## src/rtl/mem_arbiter.sv

```systemverilog
// Two-port fetch/data arbiter in front of a single-port memory.
// Serialises accesses as IDLE -> ISSUE -> RESP, one transaction per three cycles.
module mem_arbiter #(
  parameter int ADDR_WIDTH = 12
) (
  input  logic                  clk,
  input  logic                  rst,
  input  logic                  i_req_valid,
  output logic                  i_req_ready,
  input  logic [ADDR_WIDTH-1:0] i_req_addr,
  output logic                  i_rsp_valid,
  output logic [31:0]           i_rsp_data,
  output logic [1:0]            i_rsp_err,
  input  logic                  d_req_valid,
  output logic                  d_req_ready,
  input  logic                  d_req_we,
  input  logic [ADDR_WIDTH-1:0] d_req_addr,
  input  logic [31:0]           d_req_wdata,
  input  logic [1:0]            d_req_bmul,
  output logic                  d_rsp_valid,
  output logic [31:0]           d_rsp_data,
  output logic [1:0]            d_rsp_err,
  output logic                  mem_r_en,
  output logic [ADDR_WIDTH-1:0] mem_r_addr,
  output logic [1:0]            mem_r_bmul,
  output logic                  mem_w_en,
  output logic [ADDR_WIDTH-1:0] mem_w_addr,
  output logic [31:0]           mem_w_data,
  output logic [1:0]            mem_w_bmul,
  input  logic [31:0]           mem_r_data,
  input  logic [1:0]            mem_state,
  output logic                  err_sticky,
  output logic [ADDR_WIDTH-1:0] err_addr,
  output logic [1:0]            err_code
);

  typedef enum logic [1:0] {
    IDLE,
    ISSUE,
    RESP
  } state_t;

  state_t state, state_nx;

  // grant encoding: 0 = fetch port, 1 = data port
  logic                  last_grant;
  logic                  gnt_d;
  logic                  acc;
  logic                  acc_we;
  logic                  port_q;
  logic                  we_q;
  logic [ADDR_WIDTH-1:0] addr_q;
  logic [31:0]           wdata_q;
  logic [1:0]            bmul_q;
  logic                  rsp_i_q;
  logic                  rsp_d_q;

  always_comb begin
    state_nx    = state;
    gnt_d       = 1'b0;
    i_req_ready = 1'b0;
    d_req_ready = 1'b0;
    acc         = 1'b0;
    unique case (state)
      IDLE: begin
        if (i_req_valid && d_req_valid)
          gnt_d = ~last_grant;
        else
          gnt_d = d_req_valid;
        i_req_ready = i_req_valid && !gnt_d;
        d_req_ready = d_req_valid && gnt_d;
        acc         = i_req_ready || d_req_ready;
        if (acc)
          state_nx = ISSUE;
      end
      ISSUE:   state_nx = RESP;
      RESP:    state_nx = IDLE;
      default: state_nx = IDLE;
    endcase
  end

  assign acc_we = gnt_d && d_req_we;

  always_ff @(posedge clk or posedge rst) begin
    if (rst) begin
      state      <= IDLE;
      last_grant <= 1'b1;
      port_q     <= 1'b0;
      we_q       <= 1'b0;
      addr_q     <= '0;
      wdata_q    <= '0;
      bmul_q     <= '0;
      mem_r_en   <= 1'b0;
      mem_w_en   <= 1'b0;
      rsp_i_q    <= 1'b0;
      rsp_d_q    <= 1'b0;
      err_sticky <= 1'b0;
      err_addr   <= '0;
      err_code   <= '0;
    end else begin
      state    <= state_nx;
      mem_r_en <= 1'b0;
      mem_w_en <= 1'b0;
      rsp_i_q  <= 1'b0;
      rsp_d_q  <= 1'b0;
      if (acc) begin
        port_q     <= gnt_d;
        last_grant <= gnt_d;
        we_q       <= acc_we;
        addr_q     <= gnt_d ? d_req_addr : i_req_addr;
        wdata_q    <= gnt_d ? d_req_wdata : '0;
        bmul_q     <= gnt_d ? d_req_bmul : 2'b10;
        mem_r_en   <= !acc_we;
        mem_w_en   <= acc_we;
      end
      if (state == ISSUE) begin
        rsp_i_q <= !port_q;
        rsp_d_q <= port_q;
      end
      // only the first failing response is recorded
      if (state == RESP && mem_state != 2'b00 && !err_sticky) begin
        err_sticky <= 1'b1;
        err_addr   <= addr_q;
        err_code   <= mem_state;
      end
    end
  end

  assign mem_r_addr = addr_q;
  assign mem_r_bmul = bmul_q;
  assign mem_w_addr = addr_q;
  assign mem_w_data = wdata_q;
  assign mem_w_bmul = bmul_q;

  assign i_rsp_valid = rsp_i_q;
  assign i_rsp_data  = rsp_i_q ? mem_r_data : '0;
  assign i_rsp_err   = rsp_i_q ? mem_state : '0;
  assign d_rsp_valid = rsp_d_q;
  assign d_rsp_data  = (rsp_d_q && !we_q) ? mem_r_data : '0;
  assign d_rsp_err   = rsp_d_q ? mem_state : '0;

endmodule
```

## config.mk

```make
export PLATFORM = asap7
export DESIGN_NAME = mem_arbiter
export DESIGN_NICKNAME = d
export VERILOG_FILES = /design/src/rtl/mem_arbiter.sv
export SDC_FILE = /design/constraint.sdc
export NUM_CORES = 1
export LEC_CHECK = 0
export ABC_AREA = 1
export BUFFER_PORTS_ARGS = -buffer_cell BUFx2_ASAP7_75t_R
export CAP_MARGIN = 20
export CORE_MARGIN = 2
export CORE_UTILIZATION = 43
export CORNER = TC
export CTS_CLUSTER_SIZE = 24
export DETAILED_ROUTE_END_ITERATION = 8
export PLACE_DENSITY = 0.79
export SLEW_MARGIN = 10
export SYNTH_ARGS = -nofsm -noshare
export SYNTH_HDL_FRONTEND = slang
export SYNTH_SLANG_ARGS = --single-unit
export TNS_END_PERCENT = 30
```

## constraint.sdc

```tcl
# times in ps, capacitances in fF
create_clock -name clk -period 295 [get_ports clk]
set_clock_uncertainty 10 [all_clocks]
set_input_delay 14.75 -clock clk [delete_from_list [all_inputs] [get_ports clk]]
set_output_delay 14.75 -clock clk [all_outputs]
set_load 5 [all_outputs]
```

==> metrics.cfg, run 1 <==
[run_status]
outcome=complete, but fails checks
violations=hold timing

[global_routing]
gr-total-overflow=0
grt_pass1_wl_mm=3.24
groute.usage.overall_pct=10.1
grt_start_max_net_pins=39
grt_pass1_vias=6018

[logic_synthesis]
synth.most_common_cell=OAI21x1
avgSynthCellArea_um2=0.132
async_reset_ff_share_pct=100
ys_top_cells_by_area=DFFASRHQNx1 44%, OAI21x1 27%, INVx1 7.9%
ys_seq_elements=70
ys_top_cells_by_count=138 x OAI21x1, 110 x INVx1, 70 x DFFASRHQNx1, 35 x AND3x1, 35 x BUFx2
synthCells=460
ys_types=17
yosysWarningCount=1
synth_area_um2=60.5
synth_top_cell_by_area=DFFASRHQNx1
yosysSeqAreaShare_pct=43.8
synth_top_area_share_pct=43.8
ys_dominant_reg_cell=DFFASRHQNx1

[setup_path]
critPathRequiredTime_ps=270
cp-end-kind=output port
reg2reg_from=state[1]$_DFFE_PP0P_
path_class=reg -> out
worstPathArrival_ps=263
worstPathMaxFanout=6
startpoint_type=register
crit_start=state[1]$_DFFE_PP0P_

[cells_and_area]
drive_gt1_share_pct=53.1
register_area_um2=26.5
antennaDiodeCount=0
fillers=605
nets=1043
syn_to_final_growth_pct=60.9
multi_input_area_um2=25.2

[hold_path]
min_path_type=in -> reg
hp-start=d_req_valid

[timing]
worst_pin_slew_ps=161
slew_headroom_pct=49.7
hold_slack_ps=-0.296
setup_viol_count_final=0
period_needed_ps=287
achievable-frequency_mhz=3480
period_share_pct=97.4
fin_ws_ps=7.75
rsz0062_at_grt=yes
slew_viol_final=0
final-hold-violation-count=1

[drt]
wire_per_inst_um=2.14
firstDrtPassIters=4
ant_nets=0
wl_mm=2.22
vias_per_cell=6.11
dr_total_vias=6335
wl_m4_um=325
drc=0
first_iter_violations=83
m2_length_um=677
wl_m3_mm=1.03

[placed_design]
post-dp-hpwl_mm=1.55
pre_cts_ws_ps=37.1
io_buffers=245
gp_congestion=0.602

[clocking]
cts_buffers=9
cts_tree=done
clock_path_buffers=2
path_clk_slew_ps=25
insertion_delay_ps=63
cts-root-buf=BUFx4
clock-sinks=70
htree_levels=3

[floorplan]
num_rows=43
start_util_pct=44.3
die_width_um=15.9
die_h_um=15.9
io_pins=246
core_um2=137
dieArea_um2=252

[power_and_ir_drop]
total_power_mw=1.79
clockPowerShare_pct=12.2
sw_frac_of_total_pct=52.2
cell_internal_pwr_uw=857
pwr-share-seq_pct=23.1
netSwitchingPower_uw=935
p_leak_nw=77.0
comb_power_share_pct=64.6
peakVddDrop_mv=7.83
powerDensity_nw_per_um2=18400

[run]
cap_violations=0

-- cells in the final DEF (no fill, tap or decap) --
| master | netlist | final |
|---|---|---|
| BUFx2 | 35 | 432 |
| OAI21x1 | 138 | 138 |
| INVx1 | 110 | 107 |
| DFFASRHQNx1 | 70 | 70 |
| TIEHIx1 | 1 | 70 |
| AND3x1 | 35 | 35 |
| AND2x2 | 32 | 32 |
| BUFx3 | 5 | 14 |
| AOI21x1 | 13 | 13 |
| BUFx4 | 0 | 9 |
| NOR2x1 | 8 | 8 |
| INVx2 | 1 | 4 |
| NAND2x1 | 3 | 3 |
| NOR2x2 | 2 | 2 |
| NAND3x1 | 2 | 2 |
| BUFx8 | 0 | 2 |
| BUFx10 | 0 | 2 |
| BUFx6f | 0 | 2 |
| NAND2x2 | 1 | 1 |
| INVx5 | 1 | 1 |
| INVx3 | 0 | 1 |
| INVx6 | 0 | 1 |
| INVx4 | 0 | 1 |
| BUFx4f | 0 | 1 |
-- power by group through the flow --
stage / logic, mW / registers [mW] / clock network (mW)
after floorplan: 0.830 / 0.414 / 0
after global placement: 1.04 / 0.421 / 0
after detailed placement: 1.05 / 0.423 / 0
after CTS: 1.13 / 0.413 / 0.218
after global routing: 1.20 / 0.419 / 0.229
final: 1.16 / 0.415 / 0.219
-- per-stage QoR --
step / hold WS, ps / instances / util [%] / instance area (µm²) / setup TNS [ps]
after floorplan: 1.12 / 529 / - / 63.5 / 0
after global placement: 16.5 / 830 / 59.6 / 81.4 / 0
after detailed placement: 16.5 / 830 / 59.6 / 81.4 / 0
after CTS: -21.5 / 1017 / 70.2 / 95.9 / 0
after global routing: 0.438 / 1037 / 71.3 / 97.4 / -4.42
final: -0.296 / 1037 / 71.3 / 97.4 / 0
-- final timing paths --
path / slack, ps / cells after the start / endpoint
max: 8 / 5 / i_req_ready
min: -0.3 / 5 / mem_r_en$_DFF_PP0_
max reg2reg: 21 / 7 / mem_r_addr[1]$_DFFE_PP0P_
min reg2reg: 44 / 1 / err_addr[4]$_DFFE_PP0P_
max in group asynchronous: 205 / 6 / err_addr[6]$_DFFE_PP0P_
min in group asynchronous: 15 / 6 / mem_w_data[8]$_DFFE_PP0P_
-- worst max-delay path, cell delays in order (launching register included) --
cell and delay, ps:
DFFASRHQNx1 77, NAND2x2 37, INVx2 16, NAND3x1 25
INVx1 12, BUFx2 29
-- cell type report --
class                      instances  area share [%]
clock buffer                      13            1.72
clock inverter                     3           0.284
inverter                         112            5.15
multi-input combinational        234            25.9
sequential                        70            27.2
tap                               86            2.57
tie                               70            3.14
timing repair buffer             449            34.0
-- metal layers --
metal | GRT usage [%] | vias to the layer above | share of wire (%)
M7 | 0 | - | 0.41
M6 | 0 | 6 | 0.14
M4 | 6.27 | 146 | 15
M2 | 18.9 | 3294 | 30
M5 | 4.13 | 6 | 7.7
M1 | - | 2317 | -
M3 | 20.5 | 566 | 47
-- logic make-up (layout without fill, tap and decap cells) --
group	after synthesis	count (layout)	share of synthesized area, %
AND/OR/NAND/NOR	83	83	12.5
other	1	70	0.0723
AO/OA/AOI/OAI	151	151	29.1
flip-flops	70	70	43.8
buffers and inverters	155	577	14.5
-- sequential cells by signal (all words and copies together) (netlist names) --
register	cells
d_rsp_valid	1
err_addr	12
err_code	2
err_sticky	1
i_rsp_valid	1
last_grant	1
mem_r_addr	12
mem_r_bmul	2
mem_r_en	1
mem_w_data	32
mem_w_en	1
port_q	1
state	2
we_q	1
-- what timing repair did --
action,in CTS,in global routing
hold buffers,170,17
gates resized for setup,3,0
pin swaps,1,0
endpoints found under the hold margin,83,9
endpoints found under the setup margin,32,30
setup buffers,1,3
Power figures use the tool's default switching activity.
==> run 2, diff against run 1 <==
--- a/config.mk
+++ b/config.mk
@@ -13,6 +13,7 @@
 export CORNER = TC
 export CTS_CLUSTER_SIZE = 24
 export DETAILED_ROUTE_END_ITERATION = 8
+export HOLD_SLACK_MARGIN = 5.0
 export PLACE_DENSITY = 0.79
 export SLEW_MARGIN = 10
 export SYNTH_ARGS = -nofsm -noshare
==> metrics.cfg, run 2 (synthesized netlist as in run 1, its figures left out) <==
[run_status]
outcome=completed

[setup_path]
cpPeakStageDelay_ps=76  ; about the same
startpoint_type=register
crit_chain=INVx2 -> BUFx6f -> AND2x2 -> BUFx2
worstPathArrival_ps=261  ; -2 ps
critPathRequiredTime_ps=270  ; about the same
cp-end-kind=output port
crit_start=i_rsp_valid$_DFF_PP0_
path_class=reg -> out
worstPathMaxFanout=23  ; +17
reg2reg_from=state[1]$_DFFE_PP0P_
slowest_stage=DFFASRHQNx1

[clocking]
htree_levels=3  ; unchanged
clock-sinks=70  ; unchanged
insertion_delay_ps=63  ; about the same
cts_buffers=9  ; unchanged
clock_path_buffers=2  ; unchanged
cts_tree=done
cts-root-buf=BUFx4
path_clk_slew_ps=24  ; about the same

[global_routing]
grt_start_max_net_pins=39  ; unchanged
groute.usage.overall_pct=9.94  ; -0.19 points
grt_pass1_vias=5892  ; -2.1%
gr-total-overflow=0  ; unchanged
grt_pass1_wl_mm=3.17  ; -2.2%

[cells_and_area]
drive_gt1_share_pct=54.8  ; +1.7 points
layout_common_cells=468 x BUFx2, 138 x OAI21x1, 107 x INVx1
largest_reg_flops=32  ; unchanged
antennaDiodeCount=0  ; unchanged
syn_to_final_growth_pct=65.3
instances_no_fill=1073  ; +3.5%
nets=1079  ; +3.5%
final_common_cell=BUFx2
fillers=606  ; +0.17%

[run]
cap_violations=0  ; unchanged

[hold_path]
min_path_type=in -> reg
hp-start=d_req_valid

[placed_design]
post-dp-hpwl_mm=1.55  ; unchanged
placed_cells=830  ; unchanged
io_buffers=245  ; unchanged
gp_congestion=0.602  ; unchanged

[drt]
vias_per_cell=6.02  ; -1.5%
drc=0  ; unchanged
dr_total_vias=6456  ; +1.9%
wl_mm=2.31  ; +3.8%
ant_nets=0  ; unchanged
wire_per_inst_um=2.15  ; +0.30%
firstDrtPassIters=5  ; +1
first_iter_violations=140  ; +69%

[power_and_ir_drop]
p_leak_nw=80.0  ; +4.0%
powerDensity_nw_per_um2=18600  ; +0.95%
peakVddDrop_mv=7.23  ; -7.7%

[floorplan]
core_um2=137  ; unchanged
dieArea_um2=252  ; unchanged
start_util_pct=44.3  ; unchanged
die_width_um=15.9  ; unchanged
io_pins=246  ; unchanged
die_h_um=15.9  ; unchanged
num_rows=43  ; unchanged

[timing]
slew_headroom_pct=50.1  ; +0.37 points
fin_setup_tns_ps=0  ; unchanged
period_share_pct=96.8  ; -0.57 points
setup_viol_count_final=0  ; unchanged
rsz0062_at_grt=yes
worst_pin_slew_ps=160  ; -1.20 ps
period_needed_ps=286  ; -1.69 ps
slew_viol_final=0  ; unchanged
final-hold-violation-count=0  ; -1
achievable-frequency_mhz=3500  ; +0.59%

-- run 2: cell types whose count changed in the layout (fill, tap and decap cells not counted) --
| cell | before | now |
|---|---|---|
| BUFx2 | 432 | 468 |
-- run 2: path summary, 6_finish.rpt --
kind	to	slack, ps	cells after the start
max	i_rsp_data[15]	9	4
min	state[0]$_DFFE_PP0P_	7	3
max reg2reg	mem_r_addr[1]$_DFFE_PP0P_	24	7
min reg2reg	err_addr[8]$_DFFE_PP0P_	44	1
max in group asynchronous	err_addr[8]$_DFFE_PP0P_	206	6
min in group asynchronous	mem_w_data[9]$_DFFE_PP0P_	18	6
-- run 2: area by class of cell --
cell class	count	area [µm²]	share of cell area, %
clock buffers	13	1.68	1.68
inverters	112	5.02	5.01
repair buffers	485	35.8	35.7
clock inverters	3	0.277	0.277
tie cells	70	3.06	3.06
flip-flops and latches	70	26.5	26.5
well taps	86	2.51	2.51
multi-input cells	234	25.2	25.2
-- run 2: through the flow --
stage / hold slack [ps] / instance area [µm²] / utilization (%) / power [mW] / worst slack (ps)
global placement: 16.5 / 81.4 / 59.6 / 1.46 / 43.9
floorplan: 1.12 / 63.5 / - / 1.24 / 2.39
detailed placement: 16.5 / 81.4 / 59.6 / 1.47 / 37.1
finish: 7.20 / 100 / 73.2 / 1.86 / 9.43
CTS: -41.1 / 96.0 / 70.3 / 1.80 / 3.47
global route: 7.67 / 100 / 73.2 / 1.92 / 0.0180
-- run 2: power breakdown --
part	leakage [nW]	internal [mW]	switching, mW	total [mW]
sequential	11.1	0.360	0.0546	0.414
clock	2.50	0.111	0.108	0.219
combinational	66.4	0.431	0.794	1.22
total	80.0	0.902	0.956	1.86
-- run 2: per-layer routing --
layer / routed length (µm) / vias to the layer above / GRT usage [%]
M1: - / 2389 / -
M2: 714 / 3352 / 19.2
M3: 1070 / 581 / 19.6
M4: 336 / 130 / 5.87
M5: 183 / 4 / 4.30
M6: 0 / 0 / 0
M7: 0 / - / 0
-- run 2: worst max-delay path: cells and delay by family, from the launching register on --
| family | cells | cell delay, ps |
|---|---|---|
| buffers and inverters | 3 | 93 |
| DFF | 1 | 76 |
| and+or+nand+nor | 1 | 25 |
-- run 2: repair_timing --
| item | 4_1_cts | 5_1_grt |
|---|---|---|
| hold buffers | 172 | 51 |
| endpoints found under the setup margin | 32 | 29 |
| pin swaps | 1 | 0 |
| setup buffers | 1 | 3 |
| gates resized for setup | 3 | 0 |
| hold endpoints to repair | 83 | 21 |
==> run 3, diff against run 2 <==
--- a/config.mk
+++ b/config.mk
@@ -6,15 +6,19 @@
 export NUM_CORES = 1
 export LEC_CHECK = 0
 export ABC_AREA = 1
+export ABC_CLOCK_PERIOD_IN_PS = 295
 export BUFFER_PORTS_ARGS = -buffer_cell BUFx2_ASAP7_75t_R
 export CAP_MARGIN = 20
+export CELL_PAD_IN_SITES_DETAIL_PLACEMENT = 0
+export CELL_PAD_IN_SITES_GLOBAL_PLACEMENT = 2
 export CORE_MARGIN = 2
-export CORE_UTILIZATION = 43
+export CORE_UTILIZATION = 25
 export CORNER = TC
 export CTS_CLUSTER_SIZE = 24
 export DETAILED_ROUTE_END_ITERATION = 8
+export GPL_ROUTABILITY_DRIVEN = 0
 export HOLD_SLACK_MARGIN = 5.0
-export PLACE_DENSITY = 0.79
+export PLACE_DENSITY_LB_ADDON = 0.1
 export SLEW_MARGIN = 10
 export SYNTH_ARGS = -nofsm -noshare
 export SYNTH_HDL_FRONTEND = slang
==> metrics.cfg, run 3 (synthesized netlist as in run 1, its figures left out) <==
[timing]
setup_viol_count_final=0  ; unchanged
rsz0062_at_grt=yes
achievable-frequency_mhz=3580  ; +2.1%
worst_pin_slew_ps=163  ; +3.45 ps
slew_viol_final=0  ; unchanged
period_needed_ps=280  ; -5.94 ps
slew_headroom_pct=49.0  ; -1.1 points
fin_setup_tns_ps=0  ; unchanged
period_share_pct=94.8  ; -2.0 points
final-hold-violation-count=0  ; unchanged

[drt]
dr_total_vias=6061  ; -6.1%
drc=0  ; unchanged
wl_mm=2.14  ; -7.0%
wire_per_inst_um=1.93  ; -10%
firstDrtPassIters=3  ; -2
first_iter_violations=52  ; -63%
vias_per_cell=5.46  ; -9.2%
ant_nets=0  ; unchanged

[clocking]
clock_path_buffers=2  ; unchanged
path_clk_slew_ps=28  ; +4 ps
cts-root-buf=BUFx4
insertion_delay_ps=68  ; +5 ps
clock-sinks=70  ; unchanged
cts_tree=done
htree_levels=3  ; unchanged
cts_buffers=9  ; unchanged

[cells_and_area]
fillers=1375  ; +130%
syn_to_final_growth_pct=68.6
layout_common_cells=475 x BUFx2, 138 x OAI21x1, 109 x INVx1
drive_gt1_share_pct=55.0  ; +0.21 points
final_common_cell=BUFx2
nets=1088  ; +0.83%
antennaDiodeCount=0  ; unchanged
largest_reg_flops=32  ; unchanged

[setup_path]
cp-end-kind=output port
cpPeakStageDelay_ps=65  ; -11 ps
crit_chain=INVx1 -> BUFx5 -> AND3x1 -> BUFx2
worstPathMaxFanout=33  ; +43%
worstPathArrival_ps=255  ; -6 ps
r2r_slack_ps=21  ; -3 ps
crit_start=d_rsp_valid$_DFF_PP0_
critPathRequiredTime_ps=270  ; about the same
startpoint_type=register
reg2reg_from=state[1]$_DFFE_PP0P_
path_class=reg -> out
slowest_stage=DFFASRHQNx1

[global_routing]
grt_pass1_wl_mm=3.24  ; +2.4%
grt_start_max_net_pins=44  ; +13%
groute.usage.overall_pct=6.69  ; -3.3 points
grt_pass1_vias=5838  ; -0.92%
gr-total-overflow=0  ; unchanged

[placed_design]
io_buffers=245  ; unchanged
post-dp-hpwl_mm=1.66  ; +6.7%

[floorplan]
die_width_um=19.6  ; +23%
dieArea_um2=383  ; +52%
num_rows=57  ; +33%
io_pins=246  ; unchanged
core_um2=239  ; +75%
die_h_um=19.6  ; +23%
start_util_pct=25.4  ; -19 points

[run]
cap_violations=0  ; unchanged

[power_and_ir_drop]
p_leak_nw=80.7  ; +0.82%
powerDensity_nw_per_um2=17900  ; -3.5%
peakVddDrop_mv=4.61  ; -36%
total_power_mw=1.83  ; -1.6%

[hold_path]
hp-start=d_req_bmul[1]
min_path_type=in -> reg

[run_status]
outcome=completed

run 3: changes by cell type in the layout (fill, tap and decap cells not counted):
cell / change
BUFx10: -1
INVx8: +1
INVx3: -1
CKINVDCx8: +1
BUFx5: +1
BUFx2: +7
BUFx3: +1
INVx2: -2
INVx6: +1
INVx1: +2
CKINVDCx6p67: +2
BUFx8: -2
BUFx4f: -1
run 3: layer usage:
| metal | vias up | global-route usage [%] | wire (µm) | share of wire, % |
|---|---|---|---|---|
| M3 | 337 | 13.2 | 1010 | 47 |
| M6 | 2 | 0 | 0 | 0 |
| M1 | 2407 | - | - | - |
| M4 | 172 | 2.79 | 173 | 8.1 |
| M7 | - | 0 | 0 | 0 |
| M2 | 3141 | 12.8 | 754 | 35 |
| M5 | 2 | 4.21 | 211 | 9.8 |
run 3: final timing paths:
path	end	cells past startpoint
max	d_rsp_data[29]	4
min	mem_r_bmul[1]$_DFFE_PP0P_	6
max reg2reg	mem_r_addr[3]$_DFFE_PP0P_	6
min reg2reg	err_addr[3]$_DFFE_PP0P_	1
max in group asynchronous	last_grant$_DFFE_PP1P_	6
min in group asynchronous	mem_r_en$_DFF_PP0_	6
run 3: report_power, final:
part	internal (mW)	switching, mW	total, mW
clock network	0.0746	0.134	0.209
logic	0.439	0.773	1.21
registers	0.359	0.0483	0.407
total	0.873	0.956	1.83
run 3: layout make-up:
| class | instances | area, µm² | area share (%) |
|---|---|---|---|
| Clock inverter | 7 | 1.49 | 1.46 |
| Inverter | 112 | 4.99 | 4.89 |
| Tie cell | 70 | 3.06 | 3.00 |
| Multi-Input combinational cell | 234 | 25.2 | 24.7 |
| Sequential cell | 70 | 26.5 | 26.0 |
| Clock buffer | 9 | 0.919 | 0.900 |
| Tap cell | 114 | 3.32 | 3.26 |
| Timing Repair Buffer | 494 | 36.6 | 35.8 |
run 3: what timing repair did:
item	4_1_cts	5_1_grt
hold buffers	179	52
pin swaps	1	0
resized for setup	2	5
setup endpoints to repair	65	63
setup buffers	2	1
hold endpoints to repair	115	19
run 3: per-stage QoR:
| step | instances | worst slack [ps] | instance area, µm² | hold WS (ps) | util, % |
|---|---|---|---|---|---|
| floorplan | 529 | 2.39 | 63.5 | 1.12 | - |
| global placement | 860 | 47.2 | 82.4 | 25.1 | 34.6 |
| detailed placement | 860 | 45.1 | 82.4 | 25.0 | 34.6 |
| CTS | 1057 | 2.66 | 98.1 | -45.9 | 41.1 |
| global route | 1110 | 2.09 | 102 | 5.35 | 42.8 |
| finish | 1110 | 15.4 | 102 | 8.59 | 42.8 |
run 3: critical path: cells and delay by family, from the launching register on:
kind | cells | cell delay (ps)
simple gates | 1 | 34
flops | 1 | 65
buf+inv | 3 | 80
